File: config.mk
export PLATFORM = ihp-sg13g2
export DESIGN_NAME = apb_cmd_master
export DESIGN_NICKNAME = d
export VERILOG_FILES = /design/src/rtl/apb_cmd_master_pkg.sv /design/src/rtl/apb_cmd_master.sv
export SDC_FILE = /design/constraint.sdc
export NUM_CORES = 1
export LEC_CHECK = 0
export BUFFER_PORTS_ARGS = -buffer_cell sg13g2_buf_2
export CAP_MARGIN = 20
export CORE_ASPECT_RATIO = 0.6
export CORE_MARGIN = 20
export CORE_UTILIZATION = 44
export DETAILED_ROUTE_END_ITERATION = 7
export PLACE_DENSITY = 0.82
export SETUP_SLACK_MARGIN = 0.15
export SLEW_MARGIN = 40
export SYNTH_ARGS = -nofsm -noshare
export SYNTH_HDL_FRONTEND = slang
export SYNTH_SLANG_ARGS = --single-unit
File: constraint.sdc
create_clock -name pclk -period 0.88 [get_ports pclk]
set_input_delay 0.088 -clock pclk [delete_from_list [all_inputs] [get_ports pclk]]
set_output_delay 0.088 -clock pclk [all_outputs]
set_load 0.02 [all_outputs]
File: src/rtl/apb_cmd_master_pkg.sv
// rtl/apb_cmd_master_pkg.sv - shared APB width macros, timeout default and FSM encoding
// Other files of the APB UART slice pick up widths and state encoding from here.
`ifndef APB_UART_DEFS
`define APB_UART_DEFS
`define APB_ADDR_WIDTH 32
`define APB_DATA_WIDTH 32
`define APB_TIMEOUT 16
`endif

package apb_cmd_master_pkg;

  typedef enum logic [1:0] {
    ST_IDLE   = 2'd0,
    ST_SETUP  = 2'd1,
    ST_ACCESS = 2'd2
  } apb_state_e;

  localparam int unsigned APB_TIMEOUT_DEFAULT = `APB_TIMEOUT;

  // Wait counter must hold the value TIMEOUT itself; never narrower than one bit.
  function automatic int unsigned cnt_width(input int unsigned timeout);
    return (timeout == 0) ? 1 : $clog2(timeout + 1);
  endfunction

endpackage

File: src/rtl/apb_cmd_master.sv
// rtl/apb_cmd_master.sv - single-outstanding command-to-APB master with access timeout
// Commands are taken only in IDLE; each runs SETUP then ACCESS until pready or timeout.
`ifndef APB_UART_DEFS
`define APB_UART_DEFS
`define APB_ADDR_WIDTH 32
`define APB_DATA_WIDTH 32
`define APB_TIMEOUT 16
`endif

module apb_cmd_master
  import apb_cmd_master_pkg::*;
#(
  parameter int unsigned APB_ADDR_WIDTH = `APB_ADDR_WIDTH,
  parameter int unsigned APB_DATA_WIDTH = `APB_DATA_WIDTH,
  parameter int unsigned TIMEOUT        = APB_TIMEOUT_DEFAULT
) (
  input  logic                      pclk,
  input  logic                      presetn,
  input  logic                      cmd_valid,
  output logic                      cmd_ready,
  input  logic                      cmd_write,
  input  logic [APB_ADDR_WIDTH-1:0] cmd_addr,
  input  logic [APB_DATA_WIDTH-1:0] cmd_wdata,
  output logic                      rsp_valid,
  output logic [APB_DATA_WIDTH-1:0] rsp_rdata,
  output logic                      rsp_err,
  output logic                      psel,
  output logic                      penable,
  output logic                      pwrite,
  output logic [APB_ADDR_WIDTH-1:0] paddr,
  output logic [APB_DATA_WIDTH-1:0] pwdata,
  input  logic [APB_DATA_WIDTH-1:0] prdata,
  input  logic                      pready,
  input  logic                      pslverr
);

  localparam int unsigned      CNT_W    = cnt_width(TIMEOUT);
  localparam bit               TO_EN    = (TIMEOUT != 0);
  localparam logic [CNT_W-1:0] CNT_MAX  = '1;
  localparam logic [CNT_W-1:0] CNT_LAST = CNT_W'((TIMEOUT == 0) ? 0 : TIMEOUT - 1);

  apb_state_e                state_q, state_d;
  logic [CNT_W-1:0]          cnt_q, cnt_d;
  logic                      pwrite_q, pwrite_d;
  logic [APB_ADDR_WIDTH-1:0] paddr_q, paddr_d;
  logic [APB_DATA_WIDTH-1:0] pwdata_q, pwdata_d;
  logic                      rsp_valid_q, rsp_valid_d;
  logic [APB_DATA_WIDTH-1:0] rsp_rdata_q, rsp_rdata_d;
  logic                      rsp_err_q, rsp_err_d;

  always_ff @(posedge pclk or negedge presetn) begin
    if (!presetn) begin
      state_q     <= ST_IDLE;
      cnt_q       <= '0;
      pwrite_q    <= 1'b0;
      paddr_q     <= '0;
      pwdata_q    <= '0;
      rsp_valid_q <= 1'b0;
      rsp_rdata_q <= '0;
      rsp_err_q   <= 1'b0;
    end else begin
      state_q     <= state_d;
      cnt_q       <= cnt_d;
      pwrite_q    <= pwrite_d;
      paddr_q     <= paddr_d;
      pwdata_q    <= pwdata_d;
      rsp_valid_q <= rsp_valid_d;
      rsp_rdata_q <= rsp_rdata_d;
      rsp_err_q   <= rsp_err_d;
    end
  end

  always_comb begin
    state_d     = state_q;
    cnt_d       = cnt_q;
    pwrite_d    = pwrite_q;
    paddr_d     = paddr_q;
    pwdata_d    = pwdata_q;
    rsp_valid_d = 1'b0;
    rsp_rdata_d = rsp_rdata_q;
    rsp_err_d   = rsp_err_q;
    case (state_q)
      ST_IDLE: begin
        if (cmd_valid) begin
          state_d  = ST_SETUP;
          cnt_d    = '0;
          pwrite_d = cmd_write;
          paddr_d  = cmd_addr;
          pwdata_d = cmd_wdata;
        end
      end
      ST_SETUP: begin
        state_d = ST_ACCESS;
      end
      ST_ACCESS: begin
        if (pready) begin
          state_d     = ST_IDLE;
          rsp_valid_d = 1'b1;
          rsp_rdata_d = pwrite_q ? '0 : prdata;
          rsp_err_d   = pslverr;
        end else begin
          if (cnt_q != CNT_MAX) cnt_d = cnt_q + 1'b1;
          // This wait cycle brings the count to TIMEOUT: give up with an error.
          if (TO_EN && (cnt_q == CNT_LAST)) begin
            state_d     = ST_IDLE;
            rsp_valid_d = 1'b1;
            rsp_rdata_d = '0;
            rsp_err_d   = 1'b1;
          end
        end
      end
      default: begin
        state_d = ST_IDLE;
      end
    endcase
  end

  assign cmd_ready = presetn && (state_q == ST_IDLE);
  assign psel      = (state_q != ST_IDLE);
  assign penable   = (state_q == ST_ACCESS);
  assign pwrite    = pwrite_q;
  assign paddr     = paddr_q;
  assign pwdata    = pwdata_q;
  assign rsp_valid = rsp_valid_q;
  assign rsp_rdata = rsp_rdata_q;
  assign rsp_err   = rsp_err_q;

endmodule

==> results of run 1 <==
## registers in the layout, summed over array words and instances (netlist names)
| signal | cells |
|---|---|
| cnt_q | 5 |
| paddr | 32 |
| pwdata | 32 |
| pwrite | 1 |
| rsp_err | 1 |
| rsp_rdata | 32 |
| rsp_valid | 1 |
| state_q | 2 |
## where the power goes
part           internal [mW]  switching (mW)
Sequential              9.68            1.08
Combinational           5.01            3.89
Clock                   2.84            1.46
## cells in the mapped netlist
master / number
nor2_2: 1
a221oi_1: 1
inv_1: 7
a22oi_1: 2
nand2b_2: 1
nand3_1: 2
o21ai_1: 38
mux2_1: 65
nand4_1: 33
a21o_1: 1
nand2_2: 1
nor2b_1: 2
and2_1: 5
a21oi_1: 4
buf_1: 11
buf_8: 5
and4_1: 1
or4_1: 1
buf_2: 4
buf_4: 6
dfrbpq_1: 106
nand2_1: 34
nor3_2: 1
nand3b_1: 2
nand2b_1: 4
nor2_1: 2
nor4_1: 2
## area by class of cell
cell class              count  area share
inverters                   7     0.00358
clock inverters             6     0.00230
repair buffers            395       0.391
clock buffers              25      0.0569
flip-flops and latches    106       0.370
multi-input cells         203       0.176
## critical path, delay by kind of cell, from the launching register on
family,cells,cell delay [ps]
flops,1,200
buf+inv,3,350
compound gates,1,130
simple gates,2,190
## through the flow
step	hold slack, ps	std cells	TNS (ps)
after CTS	59.8	734	-1790
final	77.4	742	-4490
after floorplan	185	342	-1940
after global routing	77.8	742	-9450
after global placement	264	595	-2500
after detailed placement	269	596	-3960
## final timing paths
path	cells past startpoint	end	from	slack, ps
min in group asynchronous	2	paddr[12]$_DFFE_PN0P_	presetn	180
worst min register to register	2	rsp_rdata[18]$_DFFE_PN0P_	rsp_rdata[18]$_DFFE_PN0P_	300
worst min-delay path	3	cnt_q[3]$_DFFE_PN0P_	pready	80
worst max register to register	6	rsp_rdata[10]$_DFFE_PN0P_	state_q[1]$_DFFE_PN0P_	-130
max in group asynchronous	3	pwdata[10]$_DFFE_PN0P_	presetn	410
worst max-delay path	6	rsp_rdata[10]$_DFFE_PN0P_	state_q[1]$_DFFE_PN0P_	-130
## per-layer routing
metal,part of all wire,up-vias
Metal4,0.039,7
Metal2,0.55,2210
Metal3,0.41,187
Metal1,-,2113
Metal5,0.0017,-
## cells by family (layout without fill, tap and decap cells)
group	Yosys count	in the layout	synth area share
AOI/OAI and AO/OA	46	46	0.0536
DFF	106	106	0.647
muxes	65	65	0.147
buffers and inverters	33	433	0.0447
and+or+nand+nor	92	92	0.108
## what timing repair did
item,in CTS,in global routing
hold buffers,98,0
pin swaps,8,15
setup buffers,9,8
hold endpoints to repair,98,0
endpoints found under the setup margin,108,137
resized for setup,49,73
==> impl_metrics.ini, run 1 <==
[status]
status = finished with violations
violations = fanout limit, setup timing

[synth]
synth_top_area_frac = 0.647
synth_fp_nets = 444
ys_ff_latch = 106
syn_area_per_cell_um2 = 23.5
yosys_warnings = 1
synth.distinct_cells = 27
syn_inst = 342
yosys-top-cells-area = dfrbpq_1 (65%), mux2_1 (15%), nand4_1 (4.5%)
syn_area_um2 = 8030
ys_seq_area_frac = 0.647
yosysTopAreaCell = dfrbpq_1

[floorplan]
die-width_um = 214
nWellTaps = 0
chipHeight_um = 145
ios = 204
die-area_um2 = 31000
fp-row-count = 26
core_area_um2 = 17100
initial_utilization = 0.470

[global_routing]
grt_pass1_wl_um = 36000
grtUsagemetal2 = 0.261
grt_start_max_net_pins = 17
grt-ovfl-total = 0
grt_use_total = 0.104
grtUsagemetal3 = 0.163
grtUsagemetal4 = 0.00183
grt_pass1_vias = 4541
top_usage_layer = Metal2
antenna_found_initial = 0

[placed_design]
dp_hpwl_um = 16700
postPlaceCellArea_um2 = 10500
pre_cts_slack_ps = -161
portBuffers = 203
gp_congestion = 0.605

[power_and_ir_drop]
p_per_area_nw_per_um2 = 1690
power_leakage_nw = 379
total_power_mw = 24.0
max-vdd-ir-drop_mv = 16.8

[routing]
viasPerCell = 6.09
firstDrtPassIters = 4
routed-wl-metal4_um = 1080
drt_iter0_drc = 363
wl_per_cell_um = 37.0
wirelength_metal2_um = 15100
vias = 4517
metal3WireLength_um = 11300
wirelength_um = 27500
ant_nets = 0
drc = 0

[critical_path]
crit_type = flop to flop
worstPathCellList = buf_1, nand3b_1, buf_8, buf_1, nand2_1, o21ai_1
critPathCaptureType = flop
cp-start-kind = flop
critPathArrivalTime_ps = 1160
crit_fanout = 7
crit_required_ps = 1030
max_stage_delay_ps = 200
path_common_cell = buf_1
crit_path_top_delay_cell = dfrbpq_2

[timing]
drv_fanout = 1
rsz0062_at_grt = yes
slew_headroom = 0.919
min_period_ps = 1010
worst_slack_ps = -132
finalHoldViolCount = 0
slew_viol_final = 0
worst_pin_slew_ps = 203
max_freq_ghz = 0.988
finalCritPeriodShare = 1.15
clock_skew_ps = 2.65
setup_violations = 98

[cts]
clk_pin_slew_ps = 30
cts_root_buf = buf_8
htree_levels = 4
numCtsBuffers = 17
cts_tree = done
clk_path_buf_depth = 2
clkSinkCount = 106
clk_latency_ps = 290

[min_path]
hp-class = input pin to flop

[job]
drv_cap = 0

[finish]
finalNetCount = 832
final_common_cell = buf_2
drive_above_1_share = 0.434
finalInstanceArea_um2 = 14200
layout_common_cells = buf_2 (189), dlygate4sd3_1 (98), dfrbpq_1 (73)
syn_to_final_growth_pct = 76.6
fin_util = 0.830
multiInputGateArea_um2 = 2490
seq_area_um2 = 5250
n_fill_cell = 485
diodes = 0
(Power assumes the default switching activity.)
==> inputs of run 2 (changes only) <==
--- a/config.mk
+++ b/config.mk
@@ -17,3 +17,4 @@
 export SYNTH_ARGS = -nofsm -noshare
 export SYNTH_HDL_FRONTEND = slang
 export SYNTH_SLANG_ARGS = --single-unit
+export TNS_END_PERCENT = 20
==> constraint.sdc (replaced) <==
create_clock -name pclk -period 0.88 [get_ports pclk]
set_input_delay 0.132 -clock pclk [delete_from_list [all_inputs] [get_ports pclk]]
set_output_delay 0.132 -clock pclk [all_outputs]
set_load 0.02 [all_outputs]
==> run 2 against run 1 <==
The flow still finishes with violations (fanout limit, setup timing). Critical path depth rose by 1. Combinational power fell by 6.6%. Cell count is 13% lower. Die area unchanged. Sequential power about the same. Via count is 18% lower. Global-route usage shrank 1.4 points. Power is 2.9% lower. Critical endpoint is now rsp_rdata[14]$_DFFE_PN0P_. Largest power group unchanged.
==> impl_metrics.ini, run 2 (same netlist as run 1, synthesis figures left out) <==
[status]
status = finished with violations
violations = fanout limit, setup timing

[power_and_ir_drop]
p_per_area_nw_per_um2 = 1850
power_leakage_nw = 428
max-vdd-ir-drop_mv = 19.8
total_power_mw = 23.3

[timing]
worst_slack_ps = -125
setup_violations = 42
slew_headroom = 0.914
min_period_ps = 1000
worst_pin_slew_ps = 216
slew_viol_final = 0
rsz0062_at_grt = yes
clock_skew_ps = 5.63
max_freq_ghz = 0.995
drv_fanout = 1
tns_ps = -3490
finalHoldViolCount = 0
finalCritPeriodShare = 1.14

[critical_path]
critPathBufInv = 4
path_common_cell = buf_8
critPathArrivalTime_ps = 1180
crit_fanout = 8
worstPathCellList = nand2b_2, buf_2, buf_1, nor3_2, buf_8, buf_8, o21ai_1
reg2reg_from = state_q[0]$_DFFE_PN0P_
r2r_end = rsp_rdata[14]$_DFFE_PN0P_
cp-start-kind = flop
crit_required_ps = 1050
crit_family = buffers and inverters
max_stage_delay_ps = 190
r2r_slack_ps = -120
critPathCaptureType = flop
crit_type = flop to flop
crit_path_top_delay_cell = dfrbpq_2
ff2ff_path_depth = 7

[min_path]
hp-class = input pin to flop
hp-start = prdata[13]
hold_path_end = rsp_rdata[13]$_DFFE_PN0P_
hold_depth = 3

[routing]
drt_iter0_drc = 253
ant_nets = 0
firstDrtPassIters = 4
vias = 3726
wl_per_cell_um = 32.7
drc = 0
wirelength_um = 21200
viasPerCell = 5.75

[floorplan]
core_area_um2 = 17100
die-width_um = 214
initial_utilization = 0.470
nWellTaps = 0
ios = 204
chipHeight_um = 145
fp-row-count = 26
die-area_um2 = 31000

[placed_design]
postPlaceCellArea_um2 = 10500
portBuffers = 203
gp_congestion = 0.624
dp_hpwl_um = 16100

[global_routing]
grt_start_max_net_pins = 17
grt-ovfl-total = 0
grt_pass1_vias = 4004
grt_pass1_wl_um = 30800
antenna_found_initial = 0
grt_use_total = 0.0897

[finish]
fin_util = 0.737
finalInstanceArea_um2 = 12600
syn_to_final_growth_pct = 56.7
finalNetCount = 737
diodes = 0
layout_common_cells = buf_2 (189), dfrbpq_1 (71), mux2_1 (65)
drive_above_1_share = 0.488
final_common_cell = buf_2

[cts]
clk_path_buf_depth = 2
cts_tree = done
clk_pin_slew_ps = 30
htree_levels = 4
clk_latency_ps = 300
clkSinkCount = 106
numCtsBuffers = 17
cts_root_buf = buf_8

[job]
drv_cap = 0
[run 2: final cells by class]
cell class	count	area, um^2
Clock buffer	26	815
Clock inverter	6	32.7
Fill cell	657	4500
Inverter	7	56.2
Multi-Input combinational cell	203	2500
Sequential cell	106	5260
Timing Repair Buffer	300	3920
[run 2: repair_timing]
action / 4_1_cts / 5_1_grt
setup buffers: 9 / 6
resized for setup: 92 / 13
pin swaps: 6 / 6
endpoints found under the hold margin: 5 / 5
hold buffers: 5 / 5
endpoints found under the setup margin: 198 / 206
[run 2: per-layer routing]
metal   part of all wire  wire (um)  GRT usage  up-vias
Metal3              0.49      10500      0.159       66
Metal1                 -          -          -     1913
Metal5                 0          0          0        -
Metal4             0.013        272          0        0
Metal2              0.49      10500      0.204     1747
[run 2: worst register-to-register path, stage by stage, from the launching register on]
cell and delay [ps]:
dfrbpq_2 190, nand2b_2 140, buf_2 110, buf_1 70, nor3_2 90, buf_8 130, buf_8 90, o21ai_1 70
[run 2: worst max path at each step]
stage,to,slack [ps],startpoint,cells past startpoint
2_1_floorplan,rsp_rdata[10]$_DFFE_PN0P_,-50,cnt_q[1]$_DFFE_PN0P_,4
3_3_place_gp,rsp_rdata[2]$_DFFE_PN0P_,-40,state_q[0]$_DFFE_PN0P_,6
3_5_place_dp,rsp_rdata[14]$_DFFE_PN0P_,-60,state_q[1]$_DFFE_PN0P_,6
4_1_cts,penable,-130,state_q[0]$_DFFE_PN0P_,5
5_1_grt,rsp_rdata[2]$_DFFE_PN0P_,-180,state_q[0]$_DFFE_PN0P_,7
6_report,rsp_rdata[14]$_DFFE_PN0P_,-120,state_q[0]$_DFFE_PN0P_,7
[run 2: through the flow]
stage	worst slack [ps]	hold WS [ps]	std cells
floorplan	-51.3	229	342
global placement	-43.7	282	590
detailed placement	-60.5	286	591
CTS	-132	0.246	637
global route	-177	0.115	648
finish	-125	15.6	648
[run 2: report_power, final]
group	internal, mW	switching, mW
combinational	4.75	3.55
sequential	9.70	0.998
clock	2.86	1.41
total	17.3	5.96
==> inputs of run 3 (changes only) <==
--- a/config.mk
+++ b/config.mk
@@ -7,7 +7,6 @@
 export LEC_CHECK = 0
 export BUFFER_PORTS_ARGS = -buffer_cell sg13g2_buf_2
 export CAP_MARGIN = 20
-export CORE_ASPECT_RATIO = 0.6
 export CORE_MARGIN = 20
 export CORE_UTILIZATION = 44
 export DETAILED_ROUTE_END_ITERATION = 7
==> run 3 against run 2 <==
The flow still finishes with violations (fanout limit, setup timing). Count of clock-buffer cells in the layout is the same. Die area shrank 1.1%. Non-clock buffer count grew 101. Clock power shrank 37%. Sequential power is essentially flat. Clock skew grew 0.70 ps. Worst hold slack gained 110 ps. Critical path depth shrank 2. Sequential cell count is the same. Combinational power grew 7.6%. Critical endpoint is now penable. Highest routed layer is now Metal5.
==> impl_metrics.ini, run 3 (same netlist as run 1, synthesis figures left out) <==
[status]
status = finished with violations
violations = fanout limit, setup timing

[routing]
routed-wl-metal4_um = 1450
viasPerCell = 5.94
top_layer = Metal5
ant_nets = 0
drt_iter0_drc = 263
vias = 4450
wl_per_cell_um = 32.9
firstDrtPassIters = 5
metal3WireLength_um = 9180
wirelength_um = 24600
drc = 0
wirelength_metal2_um = 14000

[critical_path]
cp-endpoint = penable
r2r_slack_ps = -150
reg2reg_from = state_q[0]$_DFFE_PN0P_
r2r_end = rsp_rdata[1]$_DFFE_PN0P_
startpoint = state_q[0]$_DFFE_PN0P_
cp-start-kind = flop
crit_fanout = 3
critPathArrivalTime_ps = 940
crit_type = flop to primary output
critPathCaptureType = primary output
ff2ff_path_depth = 6
crit_required_ps = 750

[floorplan]
nWellTaps = 0
die-area_um2 = 30700
die-width_um = 175
core_area_um2 = 17800
initial_utilization = 0.450
chipHeight_um = 175
ios = 204
fp-row-count = 35

[cts]
cts_root_buf = buf_4
clk_pin_slew_ps = 40
cts_tree = done
clk_latency_ps = 330
clk_path_buf_depth = 2
numCtsBuffers = 17
clkSinkCount = 106
htree_levels = 4

[finish]
syn_to_final_growth_pct = 71.9
diodes = 0
seq_area_um2 = 5230
drive_above_1_share = 0.421
fin_util = 0.773
layout.cells.non_filler = 749
finalNetCount = 838
final_common_cell = buf_2
n_fill_cell = 589
layout_common_cells = buf_2 (206), dlygate4sd3_1 (98), dfrbpq_1 (85)
multiInputGateArea_um2 = 2500

[timing]
clock_skew_ps = 6.33
finalHoldViolCount = 0
slew_viol_final = 0
rsz0062_at_grt = yes
finalCritPeriodShare = 1.22
min_period_ps = 1070
max_freq_ghz = 0.935
drv_fanout = 1
slew_headroom = 0.924
worst_pin_slew_ps = 191
setup_violations = 108
worst_slack_ps = -190

[placed_design]
dp.cells = 597
gp_congestion = 0.600
dp_hpwl_um = 15700
portBuffers = 203

[power_and_ir_drop]
total_power_mw = 22.1
power_leakage_nw = 433
max-vdd-ir-drop_mv = 21.3
p_per_area_nw_per_um2 = 1600

[job]
drv_cap = 0

[global_routing]
grt_pass1_vias = 4467
grt-ovfl-total = 0
grt_pass1_wl_um = 35100
grt_use_total = 0.103
antenna_found_initial = 0
grt_start_max_net_pins = 17

[min_path]
hp-class = input pin to flop
run 3: cell types whose count changed in the layout (fill, tap and decap cells not counted), sizes merged:
cell	delta
dlygate4sd3	+88
buf	+13
run 3: layout make-up:
type / instances / area share
multi-input combinational: 203 / 0.181
clock inverter: 6 / 0.00237
clock buffer: 26 / 0.0331
timing repair buffer: 401 / 0.401
sequential: 106 / 0.379
inverter: 7 / 0.00381
run 3: worst max-delay path, stage by stage (launching register included):
cell	delay (ps)
dfrbpq_2	200
nand2b_2	130
inv_2	50
buf_8	80
buf_16	70
buf_16	60
run 3: where the power goes:
| group | switching [mW] | total, mW | internal, mW |
|---|---|---|---|
| combinational | 3.87 | 8.94 | 5.07 |
| sequential | 0.902 | 10.5 | 9.61 |
| clock | 1.19 | 2.70 | 1.51 |
run 3: per-layer routing:
| layer | track usage | up-vias |
|---|---|---|
| Metal3 | 0.134 | 221 |
| Metal2 | 0.292 | 2119 |
| Metal5 | 0 | - |
| Metal4 | 0.00708 | 2 |
| Metal1 | - | 2108 |
run 3: worst min-delay path by stage:
stage | startpoint | end | slack [ps] | depth (start not counted)
floorplan | presetn | cnt_q[2]$_DFFE_PN0P_ | 230 | 0
global placement | rsp_rdata[30]$_DFFE_PN0P_ | rsp_rdata[30]$_DFFE_PN0P_ | 290 | 2
detailed placement | rsp_rdata[28]$_DFFE_PN0P_ | rsp_rdata[28]$_DFFE_PN0P_ | 290 | 2
CTS | cmd_wdata[30] | pwdata[30]$_DFFE_PN0P_ | 3 | 2
global route | cmd_valid | cnt_q[0]$_DFFE_PN0P_ | 100 | 4
finish | cmd_valid | cnt_q[0]$_DFFE_PN0P_ | 130 | 4
run 3: timing repair:
item	4_1_cts	5_1_grt
cloned	0	0
pin swaps	13	28
endpoints found under the setup margin	207	208
endpoints found under the hold margin	97	1
hold buffers	97	1
setup buffers	13	9
resized for setup	69	45
run 3: through the flow:
stage | setup WS, ps | hold slack (ps) | instance area [um^2] | setup TNS [ps]
floorplan | -51.3 | 229 | 8030 | -1930
global placement | -4.55 | 288 | 10400 | -41.7
detailed placement | -52.3 | 292 | 10400 | -1540
CTS | -162 | 3.21 | 13300 | -5940
global route | -255 | 104 | 13800 | -16490
finish | -190 | 130 | 13800 | -11130
